--- src/rtl/reg_bank_8088_pkg.sv ---
// reg_bank_8088_pkg: opcodes, FSM states and bank geometry shared by the register bank
package reg_bank_8088_pkg;
  localparam int NREG = 16;
  localparam int W = 16;
  localparam logic [2:0] OP_NOP  = 3'd0;
  localparam logic [2:0] OP_WRW  = 3'd1;
  localparam logic [2:0] OP_WRL  = 3'd2;
  localparam logic [2:0] OP_WRH  = 3'd3;
  localparam logic [2:0] OP_XCHG = 3'd4;
  localparam logic [2:0] OP_INC  = 3'd5;
  localparam logic [2:0] OP_DEC  = 3'd6;
  typedef enum logic {IDLE, XCHG2} state_t;
endpackage

--- src/rtl/reg_bank_8088_alu.sv ---
// reg_bank_8088_alu: next-word generator feeding the single write port
module reg_bank_8088_alu
  import reg_bank_8088_pkg::*;
(
  input  logic [2:0]   op,
  input  logic [W-1:0] cur,
  input  logic [W-1:0] src_val,
  input  logic [W-1:0] din,
  output logic         we,
  output logic [W-1:0] nxt
);
  always_comb begin
    we  = op != OP_NOP && op != 3'd7;
    nxt = op == OP_WRW  ? din :
          op == OP_WRL  ? {cur[15:8], din[7:0]} :
          op == OP_WRH  ? {din[7:0], cur[7:0]} :
          op == OP_XCHG ? src_val :
          op == OP_INC  ? cur + 16'd1 :
          op == OP_DEC  ? cur - 16'd1 : cur;
  end
endmodule

--- src/rtl/reg_bank_8088.sv ---
// reg_bank_8088: 16x16 register bank with byte writes, inc/dec and two-cycle exchange
module reg_bank_8088
  import reg_bank_8088_pkg::*;
#(
  parameter logic [15:0] RESET_VAL = 16'h0000
) (
  input  logic        clk,
  input  logic        rst,
  input  logic        op_valid,
  output logic        op_ready,
  input  logic [2:0]  op,
  input  logic [3:0]  dst,
  input  logic [3:0]  src,
  input  logic [15:0] din,
  output logic        done,
  output logic [15:0] r0,
  output logic [15:0] r1,
  output logic [15:0] r2,
  output logic [15:0] r3,
  output logic [15:0] r4,
  output logic [15:0] r5,
  output logic [15:0] r6,
  output logic [15:0] r7,
  output logic [15:0] r8,
  output logic [15:0] r9,
  output logic [15:0] r10,
  output logic [15:0] r11,
  output logic [15:0] r12,
  output logic [15:0] r13,
  output logic [15:0] r14,
  output logic [15:0] r15
);
  logic [W-1:0] r [NREG];
  logic [W-1:0] tmp, alu_out, wdata;
  logic [3:0] src_q, waddr;
  logic alu_we, accept, we;
  state_t state, state_nx;
  assign op_ready = state == IDLE && !rst;
  assign accept = op_valid && op_ready;
  reg_bank_8088_alu u_alu (
    .op(op),
    .cur(r[dst]),
    .src_val(r[src]),
    .din(din),
    .we(alu_we),
    .nxt(alu_out)
  );
  always_comb begin
    state_nx = accept && op == OP_XCHG ? XCHG2 : IDLE;
    we = state == XCHG2 || (accept && alu_we);
    waddr = state == XCHG2 ? src_q : dst;
    wdata = state == XCHG2 ? tmp : alu_out;
  end
  always_ff @(posedge clk) begin
    if (rst) begin
      state <= IDLE;
      tmp <= '0;
      src_q <= '0;
      done <= 1'b0;
      for (int i = 0; i < NREG; i++) r[i] <= RESET_VAL;
    end else begin
      state <= state_nx;
      done <= state == XCHG2 || (accept && op != OP_XCHG);
      if (accept && op == OP_XCHG) begin
        tmp <= r[dst];
        src_q <= src;
      end
      if (we) r[waddr] <= wdata;
    end
  end
  assign r0  = r[0];
  assign r1  = r[1];
  assign r2  = r[2];
  assign r3  = r[3];
  assign r4  = r[4];
  assign r5  = r[5];
  assign r6  = r[6];
  assign r7  = r[7];
  assign r8  = r[8];
  assign r9  = r[9];
  assign r10 = r[10];
  assign r11 = r[11];
  assign r12 = r[12];
  assign r13 = r[13];
  assign r14 = r[14];
  assign r15 = r[15];
endmodule

--- config.mk ---
export PLATFORM = asap7
export DESIGN_NAME = reg_bank_8088
export DESIGN_NICKNAME = d
export VERILOG_FILES = /design/src/rtl/reg_bank_8088_pkg.sv /design/src/rtl/reg_bank_8088_alu.sv /design/src/rtl/reg_bank_8088.sv
export SDC_FILE = /design/constraint.sdc
export NUM_CORES = 1
export LEC_CHECK = 0
export ABC_AREA = 0
export BUFFER_PORTS_ARGS = -buffer_cell BUFx2_ASAP7_75t_R
export CORE_UTILIZATION = 40
export CORNER = TC
export DETAILED_ROUTE_END_ITERATION = 12
export HOLD_SLACK_MARGIN = 15.0
export PLACE_DENSITY_LB_ADDON = 0.08
export SETUP_SLACK_MARGIN = 50.0
export SYNTH_ARGS = -nofsm -noshare
export SYNTH_HDL_FRONTEND = slang
export SYNTH_SLANG_ARGS = --single-unit
--- constraint.sdc ---
# times in ps, capacitances in fF
create_clock -name clk -period 1150 [get_ports clk]
set_input_delay 287.5 -clock clk [delete_from_list [all_inputs] [get_ports clk]]
set_output_delay 287.5 -clock clk [all_outputs]
set_load 0.5 [all_outputs]
==> After elaboration in Yosys (flattened, before gate mapping) <==
Memory sizes are Yosys's and may differ from the RTL's.
Index checks and enable logic that the tools add are counted.
W data, S select, Z words.
{ "totals": {"regBits": 22, "latch_bits": 0, "ramBits": 256, "rom_bits": 0, "inputBits": 30, "out_inout_bits": 258, "wordCells": 44, "memories": 1} }
{ "mem_list": {"columns": ["memory", "words", "width", "read_ports", "rd_ports_with_merged_regs", "write_ports", "line_no", "text"], "rows": [
  ["r", 16, 16, 18, 0, 16, "reg_bank_8088.sv:33", "logic [W-1:0] r [NREG];"]
]} }
{ "op_classes": {"n_addsub": 2, "multipliers": 0, "div_mod_pow": 0, "n_lt_le_gt_ge": 0, "n_eq_ne": 8, "shifts": 0, "n_mux": 17, "n_bitwise": 1, "n_reduce_logical": 11} }
{ "ops": {"columns": ["cell", "n"], "rows": [
  ["$mux W16", 8],
  ["$add A16 B1 Y16 const B", 1],
  ["$reduce_or A16 Y1", 1],
  ["$sub A16 B1 Y16 const B", 1],
  ["$eq A3 B3 Y1 const B", 3],
  ["$mux W4", 2],
  ["$mux W1", 7],
  ["$eq A3 B2 Y1 const B", 2],
  ["$logic_and A1 B1 Y1", 6],
  ["$ne A3 B3 Y1 const B", 2],
  ["$eq A3 B1 Y1 const B", 1],
  ["$reduce_bool A3 Y1", 1],
  ["$logic_or A1 B1 Y1", 2],
  ["$logic_not A1 Y1", 1],
  ["$not A1 Y1", 1]
]} }

==> Longest topological paths before layout <==
Gate-level depths: netlist (run 1).
{ "logic_depth": {"depth_word": 10, "mapped_depth": 17, "ltp_nobuf": 11} }

==> Cells and area by module <==
From an unflattened synthesis (run 1), not the netlist that was laid out.
{ "unflattened": {"cells_unflattened": 2417, "area_unflattened_um2": 273.229} }
{ "by_module_without_submodules": {"columns": ["module", "n_inst", "cells_per_inst", "area_per_inst_um2"], "rows": [
  ["reg_bank_8088", 1, 2253, 256.710],
  ["reg_bank_8088_alu", 1, 164, 16.519]
]} }

==> Least setup slack after synthesis (run 1) <==
No wires, ideal clock.
{ "synth_timing": {"path_kind": "in2reg", "startpoint": "input port dst[0]", "endpoint": "memory r[10][9]", "setup_time_ps": 21.1, "t_arrival_ps": 728.1, "path_slack_ps": 400.9, "path_stages": 16, "n_path_buf": 6, "path_cell_list": "BUFx6f -> BUFx12f -> BUFx3 -> BUFx2 -> OA211x2 -> OA33x2 -> NAND2x1 -> AND2x2 -> AND5x1 -> AO221x1 -> AOI211x1 -> OA211x2 -> AO21x1 -> BUFx3 -> BUFx6f -> OAI21x1"} }
{ "synth_lines": {"columns": ["element", "line_no", "text"], "rows": [
  ["from (decl)", "reg_bank_8088.sv:12", "input logic [3:0] dst,"],
  ["to (decl)", "reg_bank_8088.sv:33", null]
]} }

==> results of run 1 <==
[sequential cells by signal (all words and copies together) (netlist names)]
register  cells
done          1
r           256
src_q         4
state         1
tmp          16
[stage by stage]
| stage | instances | utilization, % |
|---|---|---|
| after floorplan | 2316 | - |
| after global placement | 2642 | 42.34 |
| after detailed placement | 2642 | 42.34 |
| after CTS | 2675 | 43.48 |
| after global routing | 2676 | 43.53 |
| final | 2676 | 43.53 |
[cells in the final DEF (no fill, tap or decap), types with 22 or more instances in the layout]
| master | instances |
|---|---|
| AND2x2_ASAP7_75t_R | 37 |
| AND3x1_ASAP7_75t_R | 90 |
| AO21x1_ASAP7_75t_R | 186 |
| AO32x1_ASAP7_75t_R | 49 |
| BUFx2_ASAP7_75t_R | 286 |
| DFFHQNx1_ASAP7_75t_R | 278 |
| INVx1_ASAP7_75t_R | 303 |
| NAND2x1_ASAP7_75t_R | 295 |
| NOR2x1_ASAP7_75t_R | 26 |
| OA211x2_ASAP7_75t_R | 245 |
| OA21x2_ASAP7_75t_R | 187 |
| OA33x2_ASAP7_75t_R | 22 |
| OAI21x1_ASAP7_75t_R | 91 |
| OR3x1_ASAP7_75t_R | 176 |
[cell families after synthesis]
| group | after synthesis |
|---|---|
| and+or+nand+nor | 658 |
| xor gates and xnor gates | 12 |
| buffers and inverters | 523 |
| AOI/OAI and AO/OA | 845 |
| DFF | 278 |
[worst reg2reg max path, stage delays in order (launching register included)]
cell and delay, ps:
DFFHQNx1_ASAP7_75t_R 135, BUFx3_ASAP7_75t_R 63, INVx1_ASAP7_75t_R 43, AO21x1_ASAP7_75t_R 39
INVx1_ASAP7_75t_R 28, NOR2x1_ASAP7_75t_R 81, NAND2x1_ASAP7_75t_R 137, OA21x2_ASAP7_75t_R 64
[worst max path at each step]
| stage | startpoint | to | slack [ps] | cells after the start |
|---|---|---|---|---|
| 2_1_floorplan | dst[0] | r[10][9]$_SDFFCE_PN0P_ | 401 | 16 |
| 4_1_cts | dst[2] | r[12][12]$_SDFFCE_PN0P_ | 284 | 11 |
| 3_3_place_gp | dst[2] | r[7][12]$_SDFFCE_PN0P_ | 208 | 11 |
| 6_report | dst[2] | r[12][12]$_SDFFCE_PN0P_ | 256 | 11 |
| 5_1_grt | dst[2] | r[12][12]$_SDFFCE_PN0P_ | 247 | 11 |
| 3_5_place_dp | dst[2] | r[6][12]$_SDFFCE_PN0P_ | 197 | 11 |
[power by group]
group	total, mW	leakage, nW	internal, mW	switching (mW)
clock	0.239	11.0	0.125	0.114
combinational	0.144	208	0.0552	0.0885
sequential	0.300	61.0	0.296	0.00460
total	0.683	280	0.475	0.208
[metal layers]
metal  global-route usage (%)  vias to the layer above  routed length [um]  share of wire [%]
M2                      36.22                    13700                3896                 39
M3                      28.70                     2012                4600                 46
M6                   0.008021                        0                   0                  0
M1                          -                     8313                   -                  -
M4                      4.337                      251                1202                 12
M5                      2.124                        2                 235                2.4
M7                    0.01447                        -                   0                  0
[final cells by class]
| class | instances | share of cell area, % |
|---|---|---|
| clock buffers | 27 | 2.358 |
| clock inverters | 6 | 0.2535 |
| inverters | 304 | 4.639 |
| multi-input cells | 1515 | 53.99 |
| flip-flops and latches | 278 | 28.19 |
| well taps | 238 | 2.413 |
| repair buffers | 308 | 8.158 |
==> reports/metrics.cfg, run 1 <==
[status]
outcome = finished, violations left
violations = slew limit

[placed_design]
cell_area_after_placement_sq_um = 279.7
gp_routability_congestion = 0.6287
hpwl_um = 6790
place.port_buffers = 287
place_ws_ps = 196.6

[routing]
drcViolationCount = 0
vias_per_cell = 9.074
initialDrtViolationCount = 723
routed_wl_um = 9936
detailedRoute.firstPassIterationCount = 5
wire_per_inst_um = 3.713
detailroute.via_count = 24280
ant_nets = 0

[sta]
finalCriticalPeriod_ps = 893.8
grt_setup_unrepaired = no
relSlewSlack_pct = -1.479
timing.final.crit_share_pct = 77.72
measured_slew_at_the_worst_slew_check_pin_ps = 324.7
achievable_clock_frequency_mhz = 1119
setup_total_negative_slack_ps = 0
hold-worst-slack_ps = 62.77
timing.final.hold_violations = 0
final_max_slew_viol_count = 14
setup_violations_final = 0
fin_ws_ps = 256.2
final.setup_skew_ps = 10.36

[synthesis]
share_of_the_synthesized_area_in_compound_gates_ao_oa_aoi_oai_pct = 35.57
synth_top_cell_area_share_pct = 30.37
synth_largest_area_cell = DFFHQNx1_ASAP7_75t_R
top_post_synthesis_cells_by_area = DFFHQNx1_ASAP7_75t_R 30%, OA211x2_ASAP7_75t_R 11%, NAND2x1_ASAP7_75t_R 9.7%
largest_family_of_logic_cells_by_synthesized_area = compound AO/OA/AOI/OAI gates
mapped_nets = 2346
synth_ff_type = DFFHQNx1_ASAP7_75t_R
synthesized_area_divided_by_synthesized_cell_count_sq_um = 0.1152
yosys_warnings = 1
synth_commonest_cells = 304 x INVx1_ASAP7_75t_R, 295 x NAND2x1_ASAP7_75t_R, 278 x DFFHQNx1_ASAP7_75t_R, 245 x OA211x2_ASAP7_75t_R, 191 x BUFx2_ASAP7_75t_R
seq_total_area_yosys_pct = 30.37
synthXorXnorAreaFrac_pct = 0.7374
synth_cell_types = 40
synth_fa_ha_area_share_pct = 0
post_synth_instance_area_sq_um = 266.9
postSynth.asyncResetShare_pct = 0
synthesis.instances = 2316
synth.most_common_cell = INVx1_ASAP7_75t_R
synth_simple_gate_area_share_pct = 21.87
synth-seq-cells = 278

[hold_path]
hold_path_end = r[8][12]$_SDFFCE_PN0P_
min_delay_path_depth = 2
worst_hold_path_type = reg2reg
min_from = r[8][12]$_SDFFCE_PN0P_

[global_routing]
globalRoute.totalOverflow = 0
grt_start_max_net_pins = 113
globalRouteTotalUtil_pct = 14.66
grt_first_pass_wirelength_um = 13590
first_global_vias = 19830

[floorplanning]
fp-row-count = 95
design.portCount = 288
die_area_sq_um = 774.6
die_width_um = 27.83
starting_density_of_the_core_pct = 40.40
core-area_sq_um = 660.7
die_height_um = 27.83

[finish]
areaGrowthSynthToFinish_pct = 7.740
proportion_of_layout_cells_with_a_drive_suffix_above_1_pct = 35.19
multi_input_comb_area_sq_um = 155.3
post-route-cell-area_sq_um = 287.6
antenna_cells_inserted = 0
seq_area_sq_um = 81.06
nNetsFinal = 2456
fillerInstances = 3649

[clock_tree]
cts_tree = done
post_cts_resize_count = 0
post_cts_hold_buffer_count = 0
clock_path_buffers = 3
cts-htree-levels = 1
cts.repair_timing.setup_buffer_count = 0
clock-sinks = 278
numCtsBuffers = 19
worst_skew_pair.late_latency_ps = 92
cts-root-buf = BUFx8_ASAP7_75t_R
clock_slew_seen_by_the_registers_of_the_worst_setup_and_hold_paths_ps = 18

[power_and_ir_drop]
totalPowerFinal_mw = 0.6833
p_leak_nw = 279.8
vdd_ir_drop_max_v = 0.001128
power.density_cell_area_nw_per_um2 = 2376

[worst_setup_path]
critical-path-slowest-cell = INVx1_ASAP7_75t_R
cp_num_buf_inv = 2
worst_setup_path_end_kind = flip-flop
worstSetupStartpointType = primary input
timing.critical_path.required_ps = 1225
crit-reg2reg-capture = r[5][7]$_SDFFCE_PN0P_
timing.critical_path.cells = BUFx2, INVx1, NAND2x1, OA33x2, NAND2x1, OR5x1, OA33x2, XOR2x2, OA211x2, OAI22x1, OAI21x1
cp_slowest_stage_delay_ps = 107
crit_type = in2reg
critPathMaxFanout = 26
cp.arrival_ps = 969
cell_type_group_with_the_largest_total_delay_on_the_critical_path = compound AO/OA/AOI/OAI gates
reg2reg_from = state$_SDFF_PP0_
worst-r2r-setup-slack_ps = 546
reg2reg_depth = 7

[flow_run]
drv.max_cap_violation_count = 0

No activity file was read; power rests on OpenSTA's default activity.
==> run 2, diff against run 1 <==
- clock period: 1150 -> 870 ps (I/O delays scaled with it)
==> reports/metrics.cfg, run 2 (same netlist as run 1, synthesis figures left out) <==
[routing]
initialDrtViolationCount = 701  ; -3.0%
dr_wl_m4_um = 1168  ; -2.8%
routed_wl_um = 10130  ; +1.9%
ant_nets = 0  ; unchanged
detail_route.wirelength.m2_um = 3896  ; unchanged
vias_per_cell = 9.015  ; -0.66%
detailroute.wirelength.m3_um = 4783  ; +4.0%
wire_per_inst_um = 3.766  ; +1.4%
detailedRoute.firstPassIterationCount = 4  ; -1
drcViolationCount = 0  ; unchanged
detailroute.via_count = 24240  ; -0.17%

[floorplanning]
design.portCount = 288  ; unchanged
fp-row-count = 95  ; unchanged
die_width_um = 27.83  ; unchanged
die_area_sq_um = 774.6  ; unchanged
core-area_sq_um = 660.7  ; unchanged
starting_density_of_the_core_pct = 40.40  ; unchanged
die_height_um = 27.83  ; unchanged

[sta]
fin_ws_ps = 128.6  ; -127.6 ps
final.setup_skew_ps = 9.379  ; -0.9853 ps
final_max_slew_viol_count = 0  ; -14
achievable_clock_frequency_mhz = 1349
grt_setup_unrepaired = no
timing.final.crit_share_pct = 85.21
measured_slew_at_the_worst_slew_check_pin_ps = 265.7  ; -59.01 ps
timing.final.hold_violations = 0  ; unchanged
setup_violations_final = 0  ; unchanged
finalCriticalPeriod_ps = 741.4
relSlewSlack_pct = 16.96  ; +18 points
setup_total_negative_slack_ps = 0  ; unchanged

[flow_run]
drv.max_cap_violation_count = 0  ; unchanged

[global_routing]
globalRoute.totalOverflow = 0  ; unchanged
first_global_vias = 19730  ; -0.51%
grt_first_pass_wirelength_um = 13790  ; +1.5%
globalRouteTotalUtil_pct = 14.97  ; +0.32 points
grt_start_max_net_pins = 128  ; +13%

[worst_setup_path]
reg2reg_from = r[13][0]$_SDFFCE_PN0P_
crit-reg2reg-capture = r[6][12]$_SDFFCE_PN0P_
timing.critical_path.required_ps = 936  ; -289 ps
reg2reg_depth = 11  ; +4
critPathMaxFanout = 82  ; +220%
worst-r2r-setup-slack_ps = 311  ; -235 ps
cell_type_group_with_the_largest_total_delay_on_the_critical_path = compound AO/OA/AOI/OAI gates
critical-path-slowest-cell = AO21x1_ASAP7_75t_R
crit_cells = 13  ; +2
cp.arrival_ps = 808  ; -161 ps
cp_num_buf_inv = 2  ; unchanged
timing.critical_path.cells = BUFx8, BUFx6f, NAND2x1, OA211x2, OA33x2, NAND2x1, AND2x2, AND5x1, AO221x1, AOI211x1, OA211x2, AO21x1, OAI21x1
crit_type = in2reg
worstSetupStartpointType = primary input
worst_setup_path_end_kind = flip-flop
cp_slowest_stage_delay_ps = 86  ; -22 ps

[finish]
nNetsFinal = 2470  ; +0.57%
layout.cells.most_common_list = 303 x INVx1_ASAP7_75t_R, 295 x NAND2x1_ASAP7_75t_R, 286 x BUFx2_ASAP7_75t_R
regMostFlops = r
areaGrowthSynthToFinish_pct = 8.052
fin_cells = 2689  ; +0.49%
commonest_non_fill_non_tap_cell_in_the_layout = INVx1_ASAP7_75t_R
antenna_cells_inserted = 0  ; unchanged
number_of_flip_flops_in_the_largest_register = 256  ; unchanged
reg_top3 = r x256, tmp x16, src_q x4
proportion_of_layout_cells_with_a_drive_suffix_above_1_pct = 35.54  ; +0.34 points
layout.core_utilization_pct = 43.65  ; +0.13 points

[clock_tree]
numCtsBuffers = 18  ; -1
clock_path_buffers = 3  ; unchanged
post_cts_resize_count = 0  ; unchanged
post_cts_hold_buffer_count = 0  ; unchanged
worst_skew_pair.late_latency_ps = 91  ; about the same
clock-sinks = 278  ; unchanged
cts-root-buf = BUFx8_ASAP7_75t_R
clock_slew_seen_by_the_registers_of_the_worst_setup_and_hold_paths_ps = 17  ; -2 ps
cts_tree = done
cts.repair_timing.setup_buffer_count = 0  ; unchanged
cts-htree-levels = 1  ; unchanged

[placed_design]
place_ws_ps = 91.28  ; -105.4 ps
place.port_buffers = 287  ; unchanged
hpwl_um = 6922  ; +1.9%
dpl.cell_count = 2658  ; +0.61%
gp_routability_congestion = 0.6040  ; -3.9%

[hold_path]
worst_hold_path_type = reg2reg
min_delay_path_depth = 2  ; unchanged
min_from = r[10][6]$_SDFFCE_PN0P_
hold_path_end = r[10][6]$_SDFFCE_PN0P_

[status]
outcome = completed

[power_and_ir_drop]
cell_internal_pwr_mw = 0.6276  ; +32%
share_comb_of_total_power_pct = 21.3  ; +0.2 points
p_sw_share_pct = 30.11  ; -0.26 points
fraction_of_power_consumed_by_sequential_logic_pct = 44.1  ; +0.2 points
p_leak_nw = 281.0  ; +0.43%
vdd_ir_drop_max_v = 0.001546  ; +37%
totalPowerFinal_mw = 0.8985  ; +32%
power.density_cell_area_nw_per_um2 = 3115  ; +31%
clkPwrFrac_pct = 34.6  ; -0.4 points
power_switching_mw = 0.2706  ; +30%

run 2: metal layers:
layer	up-vias	track usage (%)
M7	-	0
M3	1975	29.98
M5	2	2.435
M2	13660	36.33
M6	0	0
M1	8340	-
M4	262	4.082
run 2: power by group through the flow:
stage | logic (mW) | clock network, mW | registers [mW]
2_1_floorplan | 0.155 | 0 | 0.408
3_3_place_gp | 0.186 | 0 | 0.409
3_5_place_dp | 0.187 | 0 | 0.409
4_1_cts | 0.187 | 0.311 | 0.397
5_1_grt | 0.196 | 0.321 | 0.396
6_report | 0.191 | 0.311 | 0.396
run 2: through the flow:
step / hold WS (ps) / cell area, sq um
finish: 62.59 / 288.4
CTS: 62.62 / 288.4
detailed placement: 62.18 / 281.3
global route: 64.18 / 288.4
floorplan: 60.28 / 266.9
global placement: 61.52 / 281.3
run 2: layout make-up:
cell class | instances | area [sq um]
Inverter | 304 | 13.34
Multi-Input combinational cell | 1515 | 155.3
Fill cell | 3667 | 372.3
Sequential cell | 278 | 81.06
Timing Repair Buffer | 323 | 24.65
Tap cell | 238 | 6.940
Clock inverter | 5 | 0.3937
Clock buffer | 26 | 6.751
run 2: worst max-delay path by stage:
stage	from	endpoint	slack, ps
2_1_floorplan	dst[0]	r[10][9]$_SDFFCE_PN0P_	191
3_3_place_gp	dst[0]	r[6][12]$_SDFFCE_PN0P_	102
3_5_place_dp	dst[0]	r[6][12]$_SDFFCE_PN0P_	91
4_1_cts	dst[0]	r[13][12]$_SDFFCE_PN0P_	179
5_1_grt	dst[0]	r[13][12]$_SDFFCE_PN0P_	138
6_report	dst[0]	r[12][9]$_SDFFCE_PN0P_	129
run 2: worst reg2reg max path, stage by stage (launching register included):
cell and delay [ps]:
DFFHQNx1_ASAP7_75t_R 63, NAND2x1_ASAP7_75t_R 20, OA21x2_ASAP7_75t_R 28, AOI211x1_ASAP7_75t_R 28
OR3x1_ASAP7_75t_R 56, AO221x1_ASAP7_75t_R 49, OR5x1_ASAP7_75t_R 66, OA33x2_ASAP7_75t_R 53
XOR2x2_ASAP7_75t_R 28, OA211x2_ASAP7_75t_R 37, OAI22x1_ASAP7_75t_R 90, OAI21x1_ASAP7_75t_R 29
==> run 3, diff against run 2 <==
- clock period: 870 -> 595 ps (I/O delays scaled with it)
==> reports/metrics.cfg, run 3 (same netlist as run 1, synthesis figures left out) <==
[clock_tree]
cts-root-buf = BUFx8_ASAP7_75t_R
clock_slew_seen_by_the_registers_of_the_worst_setup_and_hold_paths_ps = 17  ; about the same
post_cts_hold_buffer_count = 0  ; unchanged
numCtsBuffers = 18  ; unchanged
clock-sinks = 278  ; unchanged
clock_path_buffers = 3  ; unchanged
cts.repair_timing.setup_buffer_count = 0  ; unchanged
worst_skew_pair.late_latency_ps = 92  ; about the same
cts_tree = done
cts-htree-levels = 1  ; unchanged
post_cts_resize_count = 0  ; unchanged

[routing]
detailedRoute.firstPassIterationCount = 6  ; +2
initialDrtViolationCount = 625  ; -11%
vias_per_cell = 8.787  ; -2.5%
detail_route.wirelength.m2_um = 3928  ; +0.82%
routed_wl_um = 9826  ; -3.0%
detailroute.wirelength.m3_um = 4492  ; -6.1%
detailroute.via_count = 24680  ; +1.8%
ant_nets = 0  ; unchanged
dr_wl_m4_um = 1179  ; +0.94%
drcViolationCount = 0  ; unchanged
wire_per_inst_um = 3.498  ; -7.1%

[sta]
timing.final.crit_share_pct = 91.69
setup_violations_final = 0  ; unchanged
achievable_clock_frequency_mhz = 1833
relSlewSlack_pct = 9.227  ; -7.7 points
final.setup_skew_ps = 10.44  ; +1.058 ps
grt_setup_unrepaired = no
measured_slew_at_the_worst_slew_check_pin_ps = 290.5  ; +24.75 ps
setup_total_negative_slack_ps = 0  ; unchanged
fin_ws_ps = 49.45  ; -79.18 ps
final_max_slew_viol_count = 0  ; unchanged
timing.final.hold_violations = 0  ; unchanged
finalCriticalPeriod_ps = 545.5

[worst_setup_path]
crit_type = in2reg
reg2reg_depth = 5  ; -6
critPathMaxFanout = 34  ; -59%
worst_setup_path_end_kind = flip-flop
worst-r2r-setup-slack_ps = 95  ; -216 ps
cp.arrival_ps = 613  ; -195 ps
worstSetupStartpointType = primary input
timing.critical_path.required_ps = 662  ; -274 ps
reg2reg_from = state$_SDFF_PP0_
crit-reg2reg-capture = r[15][5]$_SDFFCE_PN0P_

[hold_path]
hold_path_end = r[10][10]$_SDFFCE_PN0P_
min_from = r[10][10]$_SDFFCE_PN0P_
worst_hold_path_type = reg2reg
min_delay_path_depth = 2  ; unchanged

[finish]
proportion_of_layout_cells_with_a_drive_suffix_above_1_pct = 38.90  ; +3.4 points
antenna_cells_inserted = 0  ; unchanged
areaGrowthSynthToFinish_pct = 13.32
reg_top3 = r x256, tmp x16, src_q x4
regMostFlops = r
commonest_non_fill_non_tap_cell_in_the_layout = INVx1_ASAP7_75t_R
fin_cells = 2809  ; +4.5%
layout.core_utilization_pct = 45.78  ; +2.1 points
layout.cells.most_common_list = 303 x INVx1_ASAP7_75t_R, 290 x NAND2x1_ASAP7_75t_R, 283 x BUFx2_ASAP7_75t_R
nNetsFinal = 2589  ; +4.8%
post-route-cell-area_sq_um = 302.5  ; +4.9%
number_of_flip_flops_in_the_largest_register = 256  ; unchanged

[placed_design]
place_ws_ps = -23.88  ; -115.2 ps
hpwl_um = 7140  ; +3.1%
place.port_buffers = 287  ; unchanged
dpl.cell_count = 2777  ; +4.5%
cell_area_after_placement_sq_um = 294.5  ; +4.7%
gp_routability_congestion = 0.6294  ; +4.2%

[floorplanning]
die_area_sq_um = 774.6  ; unchanged
starting_density_of_the_core_pct = 40.40  ; unchanged
fp-row-count = 95  ; unchanged
design.portCount = 288  ; unchanged
die_width_um = 27.83  ; unchanged
die_height_um = 27.83  ; unchanged
core-area_sq_um = 660.7  ; unchanged

[global_routing]
grt_start_max_net_pins = 116  ; -9.4%
first_global_vias = 20500  ; +3.9%
globalRouteTotalUtil_pct = 14.58  ; -0.40 points
globalRoute.totalOverflow = 0  ; unchanged
grt_first_pass_wirelength_um = 13630  ; -1.2%

[flow_run]
drv.max_cap_violation_count = 0  ; unchanged

[power_and_ir_drop]
vdd_ir_drop_max_v = 0.002003  ; +30%
power.density_cell_area_nw_per_um2 = 4604  ; +48%
p_leak_nw = 300.9  ; +7.1%

[status]
outcome = completed

==> run 3: cell types whose count changed in the layout (fill, tap and decap cells not counted), sizes merged <==
| cell | before | now |
|---|---|---|
| BUF | 349 | 469 |
==> run 3: layout make-up <==
type,instances,area [sq um]
Clock buffer,27,7.582
Clock inverter,5,0.4374
Fill cell,3610,358.2
Inverter,304,13.34
Multi-Input combinational cell,1515,155.9
Sequential cell,278,81.06
Tap cell,238,6.940
Timing Repair Buffer,442,37.22
==> run 3: routing by layer <==
layer	vias to the layer above	global-route usage (%)	part of all wire, %
M1	8580	-	-
M2	13680	36.87	40
M3	2163	28.22	46
M4	261	3.897	12
M5	0	2.056	2.3
M6	0	0	0
M7	-	0	0
==> run 3: through the flow <==
stage / hold slack, ps / power, mW
after floorplan: 60.28 / 0.8321
after global placement: 62.20 / 0.9109
after detailed placement: 62.07 / 0.9118
after CTS: 62.61 / 1.389
after global routing: 63.96 / 1.418
final: 62.71 / 1.393
==> run 3: power breakdown <==
part           switching [mW]  total, mW  internal (mW)
clock network           0.222      0.495          0.273
logic                   0.179      0.318          0.139
registers             0.00902      0.580          0.571
total                   0.410       1.39          0.982
==> run 3: worst max-delay path by stage <==
stage	startpoint	end	slack, ps
2_1_floorplan	dst[0]	r[7][12]$_SDFFCE_PN0P_	1
3_3_place_gp	dst[1]	r[13][14]$_SDFFCE_PN0P_	-22
3_5_place_dp	dst[1]	r[15][14]$_SDFFCE_PN0P_	-24
4_1_cts	dst[1]	r[4][14]$_SDFFCE_PN0P_	67
5_1_grt	dst[0]	r[2][14]$_SDFFCE_PN0P_	51
6_report	dst[0]	r[13][12]$_SDFFCE_PN0P_	49
==> run 3: critical path, stage by stage <==
cell	delay [ps]
BUFx8_ASAP7_75t_R	29
BUFx6f_ASAP7_75t_R	34
NAND2x1_ASAP7_75t_R	22
OA211x2_ASAP7_75t_R	29
OA33x2_ASAP7_75t_R	29
NAND2x2_ASAP7_75t_R	18
BUFx3_ASAP7_75t_R	26
OR5x1_ASAP7_75t_R	66
OA33x2_ASAP7_75t_R	50
XOR2x2_ASAP7_75t_R	34
OA211x2_ASAP7_75t_R	28
OAI22x1_ASAP7_75t_R	17
BUFx6f_ASAP7_75t_R	31
OAI21x1_ASAP7_75t_R	17
